--- config.mk ---
export PLATFORM = ihp-sg13g2
export DESIGN_NAME = difftest_inject_irqc
export DESIGN_NICKNAME = d
export VERILOG_FILES = /design/src/rtl/difftest_inject_irqc.sv
export SDC_FILE = /design/constraint.sdc
export NUM_CORES = 1
export LEC_CHECK = 0
export ABC_AREA = 0
export BUFFER_PORTS_ARGS = -buffer_cell sg13g2_buf_4
export CAP_MARGIN = 15
export CORE_ASPECT_RATIO = 0.7
export CORE_MARGIN = 35
export CORE_UTILIZATION = 45
export DETAILED_ROUTE_END_ITERATION = 7
export PLACE_DENSITY = 0.7
export SLEW_MARGIN = 5
export SYNTH_ARGS = -nofsm -noshare
export SYNTH_HDL_FRONTEND = slang
export SYNTH_SLANG_ARGS = --single-unit
--- constraint.sdc ---
create_clock -name clk -period 1.6 [get_ports clk]
set_input_delay 0.32 -clock clk [delete_from_list [all_inputs] [get_ports clk]]
set_output_delay 0.32 -clock clk [all_outputs]
set_load 0.02 [all_outputs]
--- src/rtl/difftest_inject_irqc.sv ---
// difftest_inject_irqc
// Queues IRQ set/clear commands from an emulator, drives them one at a time
// onto level IRQ lines feeding the DUT's interrupt controller, then waits for
// the controller's pending register to reflect the change (or times out) and
// reports the outcome with a one-cycle response pulse.
//
// Ports:
//   clk, rst_n              clock, synchronous active-low reset
//   inj_valid/inj_ready     command handshake; inj_irq = line number,
//                           inj_set = 1 assert / 0 deassert
//   irq_o                   level IRQ lines into the DUT
//   irqc_irr                DUT pending register, used for confirmation
//   rsp_valid               one-cycle completion pulse
//   rsp_irq, rsp_status     completed IRQ number and 0=OK/1=TIMEOUT/2=BADIRQ
//                           (held between pulses)
//   busy                    command queued or in flight
module difftest_inject_irqc #(
  parameter int CONFIG_NUM_IRQ        = 32,
  parameter int CONFIG_INJ_TIMEOUT    = 16,
  parameter int CONFIG_INJ_FIFO_DEPTH = 4
) (
  input  logic                      clk,
  input  logic                      rst_n,
  input  logic                      inj_valid,
  output logic                      inj_ready,
  input  logic [4:0]                inj_irq,
  input  logic                      inj_set,
  output logic [CONFIG_NUM_IRQ-1:0] irq_o,
  input  logic [CONFIG_NUM_IRQ-1:0] irqc_irr,
  output logic                      rsp_valid,
  output logic [4:0]                rsp_irq,
  output logic [1:0]                rsp_status,
  output logic                      busy
);

  localparam int AW = $clog2(CONFIG_INJ_FIFO_DEPTH);
  localparam int CW = $clog2(CONFIG_INJ_TIMEOUT + 1);

  localparam logic [1:0] ST_OK      = 2'd0;
  localparam logic [1:0] ST_TIMEOUT = 2'd1;
  localparam logic [1:0] ST_BADIRQ  = 2'd2;

  typedef enum logic [1:0] {IDLE, DRIVE, WAIT, RESP} state_t;

  state_t state_reg, state_next;

  // Command queue: {irq, set} per entry; pointers carry one extra bit so
  // full and empty are distinguishable when the low bits coincide.
  logic [5:0]    fifo_mem [CONFIG_INJ_FIFO_DEPTH];
  logic [AW:0]   wr_ptr_reg, rd_ptr_reg;
  logic          fifo_full, fifo_empty, push, pop;

  logic [4:0]    cmd_irq_reg;
  logic          cmd_set_reg;
  logic [CW-1:0] cnt_reg;
  logic [4:0]    rsp_irq_reg;
  logic [1:0]    rsp_status_reg;
  logic [CONFIG_NUM_IRQ-1:0] irq_reg;

  logic          cmd_bad, irr_match;
  logic          load_status, cnt_clr, cnt_inc;
  logic [1:0]    status_next;
  logic [31:0]   irr_ext;

  assign fifo_empty = (wr_ptr_reg == rd_ptr_reg);
  assign fifo_full  = (wr_ptr_reg[AW] != rd_ptr_reg[AW]) &&
                      (wr_ptr_reg[AW-1:0] == rd_ptr_reg[AW-1:0]);

  // Full is judged on the registered pointers only, so a pop in the same
  // cycle never opens a slot. During reset the queue is treated as empty.
  assign inj_ready = !fifo_full || !rst_n;
  assign push      = inj_valid && !fifo_full;
  assign pop       = (state_reg == IDLE) && !fifo_empty;

  // Zero-extend so any 5-bit command index selects a defined bit.
  assign irr_ext   = 32'(irqc_irr);
  assign cmd_bad   = int'(cmd_irq_reg) >= CONFIG_NUM_IRQ;
  assign irr_match = (irr_ext[cmd_irq_reg] == cmd_set_reg);

  always_ff @(posedge clk) begin
    if (rst_n && push) begin
      fifo_mem[wr_ptr_reg[AW-1:0]] <= {inj_irq, inj_set};
    end
  end

  always_ff @(posedge clk) begin
    if (!rst_n) begin
      state_reg      <= IDLE;
      wr_ptr_reg     <= '0;
      rd_ptr_reg     <= '0;
      cmd_irq_reg    <= '0;
      cmd_set_reg    <= 1'b0;
      cnt_reg        <= '0;
      rsp_irq_reg    <= '0;
      rsp_status_reg <= '0;
    end else begin
      state_reg <= state_next;
      if (push) wr_ptr_reg <= wr_ptr_reg + 1'b1;
      if (pop) begin
        rd_ptr_reg  <= rd_ptr_reg + 1'b1;
        cmd_irq_reg <= fifo_mem[rd_ptr_reg[AW-1:0]][5:1];
        cmd_set_reg <= fifo_mem[rd_ptr_reg[AW-1:0]][0];
      end
      if (cnt_clr)      cnt_reg <= '0;
      else if (cnt_inc) cnt_reg <= cnt_reg + 1'b1;
      if (load_status) begin
        rsp_irq_reg    <= cmd_irq_reg;
        rsp_status_reg <= status_next;
      end
    end
  end

  // One flop per line; only the addressed line is written while in DRIVE.
  // An out-of-range index matches no line, leaving all of them untouched.
  generate
    for (genvar gi = 0; gi < CONFIG_NUM_IRQ; gi++) begin : g_irq
      always_ff @(posedge clk) begin
        if (!rst_n) begin
          irq_reg[gi] <= 1'b0;
        end else if (state_reg == DRIVE && cmd_irq_reg == 5'(gi)) begin
          irq_reg[gi] <= cmd_set_reg;
        end
      end
    end
  endgenerate

  always_comb begin
    state_next  = state_reg;
    load_status = 1'b0;
    status_next = ST_OK;
    cnt_clr     = 1'b0;
    cnt_inc     = 1'b0;
    case (state_reg)
      IDLE: begin
        if (!fifo_empty) state_next = DRIVE;
      end
      DRIVE: begin
        if (cmd_bad) begin
          status_next = ST_BADIRQ;
          load_status = 1'b1;
          state_next  = RESP;
        end else begin
          cnt_clr    = 1'b1;
          state_next = WAIT;
        end
      end
      WAIT: begin
        // Confirmation wins over timeout when both happen together.
        if (irr_match) begin
          status_next = ST_OK;
          load_status = 1'b1;
          state_next  = RESP;
        end else if (cnt_reg == CW'(CONFIG_INJ_TIMEOUT - 1)) begin
          status_next = ST_TIMEOUT;
          load_status = 1'b1;
          state_next  = RESP;
        end else begin
          cnt_inc = 1'b1;
        end
      end
      RESP: begin
        state_next = IDLE;
      end
      default: state_next = IDLE;
    endcase
  end

  assign irq_o      = irq_reg;
  assign rsp_valid  = (state_reg == RESP);
  assign rsp_irq    = rsp_irq_reg;
  assign rsp_status = rsp_status_reg;
  assign busy       = (state_reg != IDLE) || !fifo_empty;

endmodule

# --- Yosys cells after proc, flatten, opt, wreduce, memory -nomap -nowiden ---
# Memory sizes are Yosys's and may differ from the RTL's. A register that Yosys moved wholly into a read port is not among the register bits.
# Cells that the tools add are included.
word_totals:
  ram_bits: 24
  output_inout_bits: 42
  memories: 1
  mem_bits_ro: 0
  latchBits: 0
  ff_bits: 52
mem_list:
  columns: ["name", "words", "width", "read_ports", "rd_ports_with_merged_regs", "wr", "line", "text"]
  rows:
  - ["fifo_mem", 4, 6, 1, 1, 1, "49", "logic [5:0] fifo_mem [CONFIG_INJ_FIFO_DEPTH];"]
op_classes:
  add_sub_neg: 3
  n_lt_le_gt_ge: 1
  n_mul: 0
  n_eq_ne: 41
  n_shift: 0
  muxes: 18
  n_bitwise: 1
  div_mod_pow: 0
  reduce_logical: 47
ops:
  columns: ["op", "n"]
  rows:
  - ["== test 5 bit (second input constant)", 16]
  - ["== test 5 x 4 -> 1 bit (second input constant)", 9]
  - ["logical AND 1 bit", 36]
  - ["== test 5 x 3 -> 1 bit (second input constant)", 4]
  - ["two-way mux 1 bit", 13]
  - ["== test 5 x 2 -> 1 bit (second input constant)", 2]
  - ["one-hot mux 2 bit (4 select lines)", 1]
  - ["adder 3 x 1 -> 3 bit (second input constant)", 2]
  - ["less-than comparator 5 x 6 -> 1 bit (second input constant)", 1]
  - ["two-way mux 2 bit", 3]
  - ["adder 5 x 1 -> 5 bit (second input constant)", 1]
  - ["binary-select mux 1 bit (select 5 bit)", 1]
  - ["== test 5 x 1 -> 1 bit (second input constant)", 1]
  - ["logical NOT 5 bit", 1]
  - ["== test 2 bit (second input constant)", 2]
  - ["logical NOT 1 bit", 4]
  - ["== test 3 bit", 1]
  - ["inequality test 3 bit (second input constant)", 1]
  - ["== test 2 x 1 -> 1 bit (second input constant)", 1]
  - ["== test 2 bit", 1]
  - ["logical NOT 2 bit", 1]
  - ["logical OR 1 bit", 2]
  - ["inequality test 2 bit (second input constant)", 1]
  - ["AND reduction 2 bit", 1]
  - ["other kinds (5)", 5]

# --- Longest topological paths before layout ---
# Gate-level depths: netlist (run 1).
logic_depth:
  depth_word: 7
  mapped_depth: 11
  ltp_nobuf: 7

# --- Least setup slack after synthesis (run 1) ---
# Ideal clock, no wire load.
synth_path:
  path_type: "in2reg"
  from: "in irqc_irr[9]"
  to: "reg rsp_irq_reg[2], in the netlist rsp_irq[2]"
  setup_slack_ns: 0.074
  t_required_ns: 1.482
  path_stages: 9
  path_buffers: 2
  setup_ns: 0.118
  arrival_time_ns: 1.408
  cell_sequence: "nor2b_1 a21oi_1 mux4_1 a221oi_1 mux2_2 buf_8 and2_2 buf_8 mux2_1"
synth_between:
  elab_chain_len: 5
synth_rtl:
  columns: ["element", "line", "text"]
  rows:
  - ["start: declaration", "29", "input logic [CONFIG_NUM_IRQ-1:0] irqc_irr,"]
  - ["binary-select mux 1 bit (select 5 bit)", "78", "assign irr_match = (irr_ext[cmd_irq_reg] == cmd_set_reg);"]
  - ["two-way mux 1 bit (not written as such)", "78", null]
  - ["== test 1 bit", "78", null]
  - ["two-way mux 1 bit", "149", "if (irr_match) begin"]
  - ["two-way mux 1 bit", null, null]
  - ["end signal: assignment", "107", "rsp_irq_reg <= cmd_irq_reg;"]
  - ["end: declaration", "56", "logic [4:0] rsp_irq_reg;"]
# No other way between the ends. The select of a mux whose other input is x is not followed.
# A chain may end at the register's enable or synchronous reset.

# --- Final worst setup path (run 1) ---
layout_path:
  from: "reg cmd_irq_reg[2], read port of fifo_mem"
  to: "reg rsp_irq_reg[1], in the netlist rsp_irq[1]"
layout_between:
  elab_chain_len: 5
layout_rtl:
  columns: ["element", "line", "text"]
  rows:
  - ["start: declaration", "53", "logic [4:0] cmd_irq_reg;"]
  - ["binary-select mux 1 bit (select 5 bit)", "78", null]
  - ["two-way mux 1 bit (not written as such)", "78", null]
  - ["== test 1 bit", "78", null]
  - ["two-way mux 1 bit", "149", null]
  - ["two-way mux 1 bit", null, null]
# No other way between the ends. The select of a mux whose other input is x is not followed.

==> results of run 1 <==
## power by group
part / total, mW / internal [mW] / switching (mW)
clock: 2.20 / 1.52 / 0.675
sequential: 3.36 / 3.18 / 0.176
combinational: 1.73 / 0.864 / 0.871
total: 7.29 / 5.57 / 1.72
## layout by cell type (no fill, tap or decap)
master,n
buf_1,37
dfrbpq_2,3
dfrbpq_1,78
and2_1,12
o21ai_1,40
tielo,1
and2_2,1
tiehi,81
or2_1,3
xor2_1,6
buf_4,83
nor2_1,39
nor2_2,2
a221oi_1,1
nor3_2,2
and4_1,4
mux2_1,35
buf_2,6
nand4_1,11
mux2_2,1
or3_1,4
a21oi_1,46
buf_8,3
mux4_1,10
buf_16,16
xnor2_1,4
nand3b_1,3
nand3_1,8
nor2b_1,8
nand2b_1,14
nor3_1,2
nand2_1,48
inv_1,20
## worst paths after layout
check                                                  from                        to  slack (ns)  cells past startpoint
worst max-delay path            cmd_irq_reg[2]$_SDFFE_PN0P_   rsp_irq[1]$_SDFFE_PN0P_        0.04                      9
worst min register to register       irq_o[31]$_SDFFE_PN0P_    irq_o[31]$_SDFFE_PN0P_        0.31                      2
worst min-delay path                             inj_irq[0]  fifo_mem[3][1]$_DFFE_PP_        0.23                      2
worst max register to register  cmd_irq_reg[2]$_SDFFE_PN0P_   rsp_irq[1]$_SDFFE_PN0P_        0.04                      9
## metal layers
| metal | global-route usage [%] | up-vias | part of all wire, % |
|---|---|---|---|
| Metal4 | 0 | 0 | 1.7 |
| Metal1 | - | 1863 | - |
| Metal5 | 0 | - | 0 |
| Metal3 | 9.80 | 56 | 49 |
| Metal2 | 12.1 | 1520 | 49 |
## cell usage after synthesis (all sizes together) (4+ instances only)
library cell / instances
inv: 5
mux2: 36
nor3: 4
or3: 4
xor2: 6
xnor2: 4
nand4: 11
nor2: 41
and4: 4
o21ai: 40
nor2b: 8
a21oi: 46
and2: 13
dfrbpq: 81
nand3: 8
nand2: 48
buf: 40
nand2b: 14
mux4: 10
## final cells by class
cell class,count,area share [%]
flip-flops and latches,81,38.3
clock inverters,15,0.788
multi-input cells,304,32.5
tie cells,82,5.74
inverters,5,0.263
repair buffers,128,15.2
clock buffers,17,7.23
## cell families (layout without fill, tap and decap cells)
family                 Yosys count  after routing  synth area share [%]
AO/OA/AOI/OAI                   87             87                  10.1
XOR/XNOR                        10             10                  1.85
buffers and inverters           45            165                  6.36
flip-flops                      81             81                  50.6
multiplexers                    46             46                  13.2
other                            2             82                 0.185
AND/OR/NAND/NOR                161            161                  17.7
## stage by stage
step / setup slack [ns] / total power, mW
after floorplan: 0.0741 / 4.76
after global placement: -0.0395 / 5.00
final: 0.0439 / 7.29
after CTS: 0.00214 / 7.30
after detailed placement: -0.0725 / 5.04
after global routing: -0.0152 / 7.60
## critical path, delay by kind of cell (launching register included)
family / cells / cell delay (ns)
buf+inv: 2 / 0.20
compound gates: 1 / 0.05
flops: 1 / 0.22
mux: 4 / 0.72
simple gates: 2 / 0.24
## repair_timing
action	4_1_cts	5_1_grt
pin swaps	1	3
endpoints found under the setup margin	9	11
resized for setup	1	3
setup buffers	3	2
==> metrics, run 1 <==
Syn Area/Cell=between 15 and 20 um^2; maximum vdd drop=roughly 11 mV; area post-placement=~0.0095 mm^2; crit path time final=about 1.6 ns; routed length per instance=26.2 um; Sink Count=a little over 80; initial antenna violation count=0; Slowest cell on crit path=dfrbpq_2; register area share after synthesis=between 50 and 60%; CTS Buffer Depth=2; final WL=between 15,000 and 20,000 um; final setup fails=0; status=complete, but fails checks; Die Ht=~180 um; core box area=between 0.015 and 0.02 mm^2; # diodes=0; highest clock rate=roughly 0.64 GHz; Cell variety after synth=32; Hold Vio Cnt, Final=0; top_reg_cell synth=dfrbpq_1; TritonCTS buffer count=17; top post-synthesis cells by area=dfrbpq_1, mux2_1, a21oi_1, mux4_1, o21ai_1; grt ovf=0; Seq cells post-synth=81; sum of negative setup slack=0 ns; Pwr Density=between 700 and 800 mW/mm^2; Residual DRC=0; crit-path max cell delay=0.22 ns; Gate Count Post-Synth=432; Netlist Area Pre-Place=0.00785 mm^2; Std-Cell Rows=28; Leakage=approximately 470 nW; Via density=5.44; register area=~0.0040 mm^2; fraction of layout instances using a drive strength above 1=18.5%; Hold Worst Slack=approximately 0.23 ns; Worst slew margin=around 86%; arrival time worst endpoint=1.73 ns; Final Max Tran Viols=0; RSZ-0062 raised after global routing=true; H-tree Lvls=4; critical path startpoint category=flop; number of fillers in the final layout=846; top-area cell type share of the netlist area=slightly above 50%; Finished Layout Cells=~630; Clock Skew=between 0.004 and 0.005 ns; placed cells=~600; dominant cell type by area after synthesis=dfrbpq_1; peak fanout along the critical path=7; first-pass GRT wire length=~25,000 um; CTS tree=done; design area=0.0104 mm^2; later-pin clock latency in the skew report=0.29 ns; Ys Warns=1; via count=approximately 3,400; Final Util=62.2%; Metal2 Wirelength=~8000 um; Crit. End Element=flop; fin nets=660; Most common cell on crit path=mux2_1; io pins=83; DRT antenna net count=0; Worst-Margin Slew=0.340 ns; Metal3 Routed Length=roughly 8100 um; Final period util=a little over nine tenths; area grow syn2layout=32.1%; 1st-pass router iterations=5; First DRT Iteration DRCs=between 150 and 200; area of the die=approximately 0.041 mm^2; multi-input logic area=approximately 0.0034 mm^2; DR WL Metal4=approximately 290 um; CP Data Required Time=around 1.8 ns; WS Path Type=flop to flop; largest net degree at the start of global routing=17; CP cell instances=buf_8 > mux2_1 > mux4_1 > nor3_2 > a221oi_1 > buf_2 > mux2_2 > and2_2 > mux2_1; clock root buffer=buf_8; min-delay worst type=input pin to flop; final RePlAce weighted congestion=between 0.5 and 0.6; Max-cap violations=0; Starting Density=a little under half; hpwl dp=approximately 14,000 um; Total GRT Usage=~5.4%; pins over their fanout limit=1; vias in the first global route=3,636; Tapcells=0; number of flip-flops in the largest register=32; CTS clk-pin slew, worst paths=~0.030 ns; die span in x=between 200 and 250 um; hold_buf cts=0; violated checks=fanout limit; PortBufs=81
(Power assumes the default switching activity.)
==> run 2: changes to the inputs <==
- PLACE_DENSITY: 0.7 -> 0.67
- clock period: 1.6 -> 1.56 ns (I/O delays scaled with it)
==> run 2 against run 1 <==
  * The run still ends with fanout limit unresolved
  * Total power rose by 3.4%
  * Global-route usage increased by 0.12 points
  * Routed wire length up 3.3%
  * Design area increased by 0.21%
  * Hold slack got worse by 0.0099 ns
  * Via count decreased by 0.38%
  * First-iteration DRC count down 16%
  * Critical path depth unchanged
  * Clock skew up 0.0017 ns
  * Die area stayed put
  * Register-to-register slack worse by 0.03 ns
  * Non-clock buffer count rose by 1
  * Largest cell class unchanged
  * Largest power group unchanged
==> metrics, run 2 (synthesis gave the netlist of run 1 again) <==
hpwl dp=between 10,000 and 15,000 um; crit path time final=roughly 1.5 ns; placed cells=600; Std-Cell Rows=28; violated checks=fanout limit; initial antenna violation count=0; First DRT Iteration DRCs=134; Sink Count=slightly above 80; DRT antenna net count=0; final RePlAce weighted congestion=roughly 0.56; later-pin clock latency in the skew report=around 0.30 ns; Final Max Tran Viols=0; H-tree Lvls=4; die span in x=228 um; Clock Skew=slightly below 0.006 ns; status=complete, but fails checks; routed length per instance=about 27 um; arrival time worst endpoint=about 1.7 ns; # diodes=0; WS Path Type=flop to flop; Hold Worst Slack=0.219 ns; fin nets=661; R2R depth=9; Hold Vio Cnt, Final=0; number of flip-flops in the largest register=32; worst hold path cell count=2; setup ws final=0.0121 ns; flop-to-flop setup slack=around 0.012 ns; TritonCTS buffer count=17; number of fillers in the final layout=around 840; commonest non-fill, non-tap cell in the layout=buf_4; 1st-pass router iterations=4; Finished Layout Cells=roughly 630; reg2reg end=cnt_reg[0]$_SDFFE_PP0P_; CTS Buffer Depth=2; CTS clk-pin slew, worst paths=~0.03 ns; Final Util=around 62%; Leakage=about 470 nW; Pwr Density=725 mW/mm^2; Worst-Margin Slew=~0.28 ns; critical path startpoint category=flop; RSZ-0062 raised after global routing=true; area post-placement=roughly 0.0095 mm^2; io pins=83; Final period util=a little under 100%; area of the die=slightly above 0.04 mm^2; PortBufs=81; Critical R2R Launch=cmd_irq_reg[1]$_SDFFE_PN0P_; maximum vdd drop=7.32 mV; CP startpoint=cmd_irq_reg[1]$_SDFFE_PN0P_; core box area=approximately 0.017 mm^2; min-delay worst type=input pin to flop; sum of negative setup slack=0 ns; Worst slew margin=a little under 90%; pins over their fanout limit=1; fraction of layout instances using a drive strength above 1=between 10% and 20%; CTS tree=done; Via density=around 5.4; Hold EP=fifo_mem[3][1]$_DFFE_PP_; largest net degree at the start of global routing=17; Tapcells=0; Starting Density=between 40% and 50%; Residual DRC=0; hold_sp=inj_irq[0]; via count=roughly 3,400; peak fanout along the critical path=7; highest clock rate=0.646 GHz; first-pass GRT wire length=25,700 um; Total GRT Usage=5.55%; vias in the first global route=3,638; Die Ht=~180 um; CP Data Required Time=between 1.5 and 2 ns; commonest non-fill, non-tap cells in the layout=buf_4, tiehi, dfrbpq_1, nand2_1, a21oi_1; total power=approximately 7.5 mW; clock root buffer=buf_8; Place WS=-0.132 ns; hold_buf cts=0; area grow syn2layout=32.4%; design area=0.0104 mm^2; grt ovf=0; final WL=about 17,000 um; Crit. End Element=flop; Max-cap violations=0; final setup fails=0
## run 2: worst max path at each step
stage,end,slack (ns),depth (start not counted)
after floorplan,rsp_irq[2]$_SDFFE_PN0P_,0.04,9
after global placement,rsp_irq[2]$_SDFFE_PN0P_,-0.09,8
after detailed placement,rsp_irq[3]$_SDFFE_PN0P_,-0.13,8
after CTS,cnt_reg[0]$_SDFFE_PP0P_,-0.02,9
after global routing,cnt_reg[0]$_SDFFE_PP0P_,-0.07,8
final,cnt_reg[0]$_SDFFE_PP0P_,0.01,9
## run 2: power breakdown
part | switching (mW) | internal [mW]
combinational | 0.902 | 0.905
clock | 0.715 | 1.56
sequential | 0.191 | 3.26
total | 1.81 | 5.73
## run 2: metal layers
metal | track usage [%] | routed length, um | share of wire, % | vias to the layer above
Metal1 | - | - | - | 1864
Metal4 | 0 | 117 | 0.68 | 5
Metal3 | 9.54 | 8010 | 47 | 35
Metal5 | 0 | 22 | 0.13 | -
Metal2 | 12.9 | 8940 | 52 | 1522
## run 2: layout make-up
| type | instances | area [um^2] | area share [%] |
|---|---|---|---|
| Inverter | 5 | 27.2 | 0.262 |
| Clock buffer | 17 | 749 | 7.21 |
| Multi-Input combinational cell | 304 | 3380 | 32.5 |
| Tie cell | 82 | 595 | 5.73 |
| Sequential cell | 81 | 3970 | 38.2 |
| Clock inverter | 15 | 81.6 | 0.786 |
| Timing Repair Buffer | 129 | 1590 | 15.3 |
## run 2: timing repair
action | 4_1_cts | 5_1_grt
pin swaps | 1 | 6
setup buffers | 2 | 0
gates resized for setup | 5 | 3
endpoints found under the setup margin | 12 | 12
## run 2: worst max-delay path, cell delays in order (launching register included)
cell      delay [ns]
dfrbpq_2        0.22
buf_8           0.10
mux2_1          0.15
nand3b_1        0.09
and4_1          0.12
a221oi_1        0.18
mux2_2          0.25
buf_4           0.09
or3_1           0.14
a21oi_1         0.07
==> run 3: changes to the inputs <==
- clock period: 1.56 -> 1.5 ns (I/O delays scaled with it)
==> run 3 against run 2 <==
  * The flow finishes with violations (fanout limit, setup timing)
  * Total power is 4.1% higher
  * Non-clock buffer count is 6 higher
  * Design area is 0.45% higher
  * Largest cell class unchanged
==> metrics, run 3 (synthesis gave the netlist of run 1 again) <==
Sink Count=between 80 and 90; vias in the first global route=3,645; # diodes=0; peak fanout along the critical path=6; core box area=between 0.015 and 0.02 mm^2; Residual DRC=0; CP cell instances=buf_8 > mux4_1 > or2_1 > nand4_1 > a221oi_1 > mux2_2 > and2_2 > mux2_1; Die Ht=around 180 um; final RePlAce weighted congestion=~0.57; status=complete, but fails checks; register area=a little under 0.004 mm^2; design area=between 0.01 and 0.015 mm^2; number of fillers in the final layout=roughly 850; Worst-Margin Slew=around 0.26 ns; number of flip-flops in the largest register=32; setup ws final=-0.0559 ns; final WL=approximately 17,000 um; area post-placement=roughly 0.0095 mm^2; Crit. End Element=flop; commonest non-fill, non-tap cells in the layout=tiehi, buf_4, dfrbpq_1, nand2_1, buf_1; Leakage=about 460 nW; TritonCTS buffer count=17; Finished Layout Cells=approximately 640; CTS clk-pin slew, worst paths=0.03 ns; H-tree Lvls=4; placed cells=roughly 600; RSZ-0062 raised after global routing=true; min-delay worst type=input pin to flop; multi-input logic area=0.00339 mm^2; area grow syn2layout=33.0%; 1st-pass router iterations=4; clock root buffer=buf_8; initial antenna violation count=0; later-pin clock latency in the skew report=about 0.30 ns; CTS Buffer Depth=2; via count=approximately 3,400; DRT antenna net count=0; routed length per instance=between 20 and 30 um; crit path time final=1.56 ns; CTS tree=done; Place WS=-0.141 ns; worst hold path cell count=2; crit-path max cell delay=0.25 ns; largest net degree at the start of global routing=17; First DRT Iteration DRCs=~110; PortBufs=~80; Pwr Density=roughly 750 mW/mm^2; final setup fails=10; Std-Cell Rows=28; Final Max Tran Viols=0; total power=just under 8 mW; maximum vdd drop=around 36 mV; die span in x=around 230 um; Hold Vio Cnt, Final=0; fin nets=~670; area of the die=~0.04 mm^2; Via density=between 5 and 6; first-pass GRT wire length=around 26,000 um; fraction of layout instances using a drive strength above 1=between 10% and 20%; Total GRT Usage=about 5.5%; highest clock rate=0.643 GHz; arrival time worst endpoint=1.73 ns; Tapcells=0; hpwl dp=13,800 um; io pins=83; R2R depth=8; critical path startpoint category=flop; grt ovf=0; Final period util=104%; Clock Skew=between 0.008 and 0.009 ns; CP Data Required Time=roughly 1.7 ns; WS Path Type=flop to flop; violated checks=fanout limit, setup timing; Max-cap violations=0; Slowest cell on crit path=mux2_2; Hold Worst Slack=roughly 0.21 ns; Worst slew margin=between 80% and 90%; pins over their fanout limit=1; Starting Density=47.1%
run 3: layer usage:
metal | track usage (%) | wire length, um
Metal2 | 12.8 | 8910
Metal3 | 9.62 | 8020
Metal4 | 0 | 99
Metal5 | 0 | 0
run 3: cell type report:
type                       instances  area share (%)
sequential                        81            38.1
multi-input combinational        304            32.4
timing repair buffer             135            15.6
clock buffer                      17            7.18
tie                               82            5.70
clock inverter                    15           0.782
inverter                           5           0.261
run 3: path summary, 6_finish.rpt:
kind                               start                        to  slack, ns
max          cmd_irq_reg[1]$_SDFFE_PN0P_   rsp_irq[4]$_SDFFE_PN0P_      -0.06
min                           inj_irq[3]  fifo_mem[3][4]$_DFFE_PP_       0.21
max reg2reg  cmd_irq_reg[1]$_SDFFE_PN0P_   rsp_irq[4]$_SDFFE_PN0P_      -0.06
min reg2reg        irq_o[9]$_SDFFE_PN0P_     irq_o[9]$_SDFFE_PN0P_       0.31
run 3: what timing repair did:
| item | in CTS | in global routing |
|---|---|---|
| pin swaps | 8 | 11 |
| endpoints found under the setup margin | 11 | 13 |
| setup buffers | 1 | 1 |
| hold buffers | 0 | 0 |
| cloned | 0 | 0 |
| gates resized for setup | 4 | 6 |
run 3: power by group:
group | internal, mW | switching [mW]
Combinational | 0.945 | 0.972
Clock | 1.62 | 0.720
Sequential | 3.39 | 0.190
run 3: worst max-delay path: cells and delay by family, from the launching register on:
family / cells / cell delay, ns
buffers and inverters: 1 / 0.09
flip-flops: 1 / 0.22
multiplexers: 3 / 0.51
AO/OA/AOI/OAI: 1 / 0.23
AND/OR/NAND/NOR: 3 / 0.37
run 3: metrics by stage:
stage	setup TNS (ns)	util, %
2_1_floorplan	-0.0300	-
3_3_place_gp	-1.35	57.3
3_5_place_dp	-1.35	57.3
4_1_cts	-0.418	62.4
5_1_grt	-1.92	62.6
6_report	-0.371	62.6
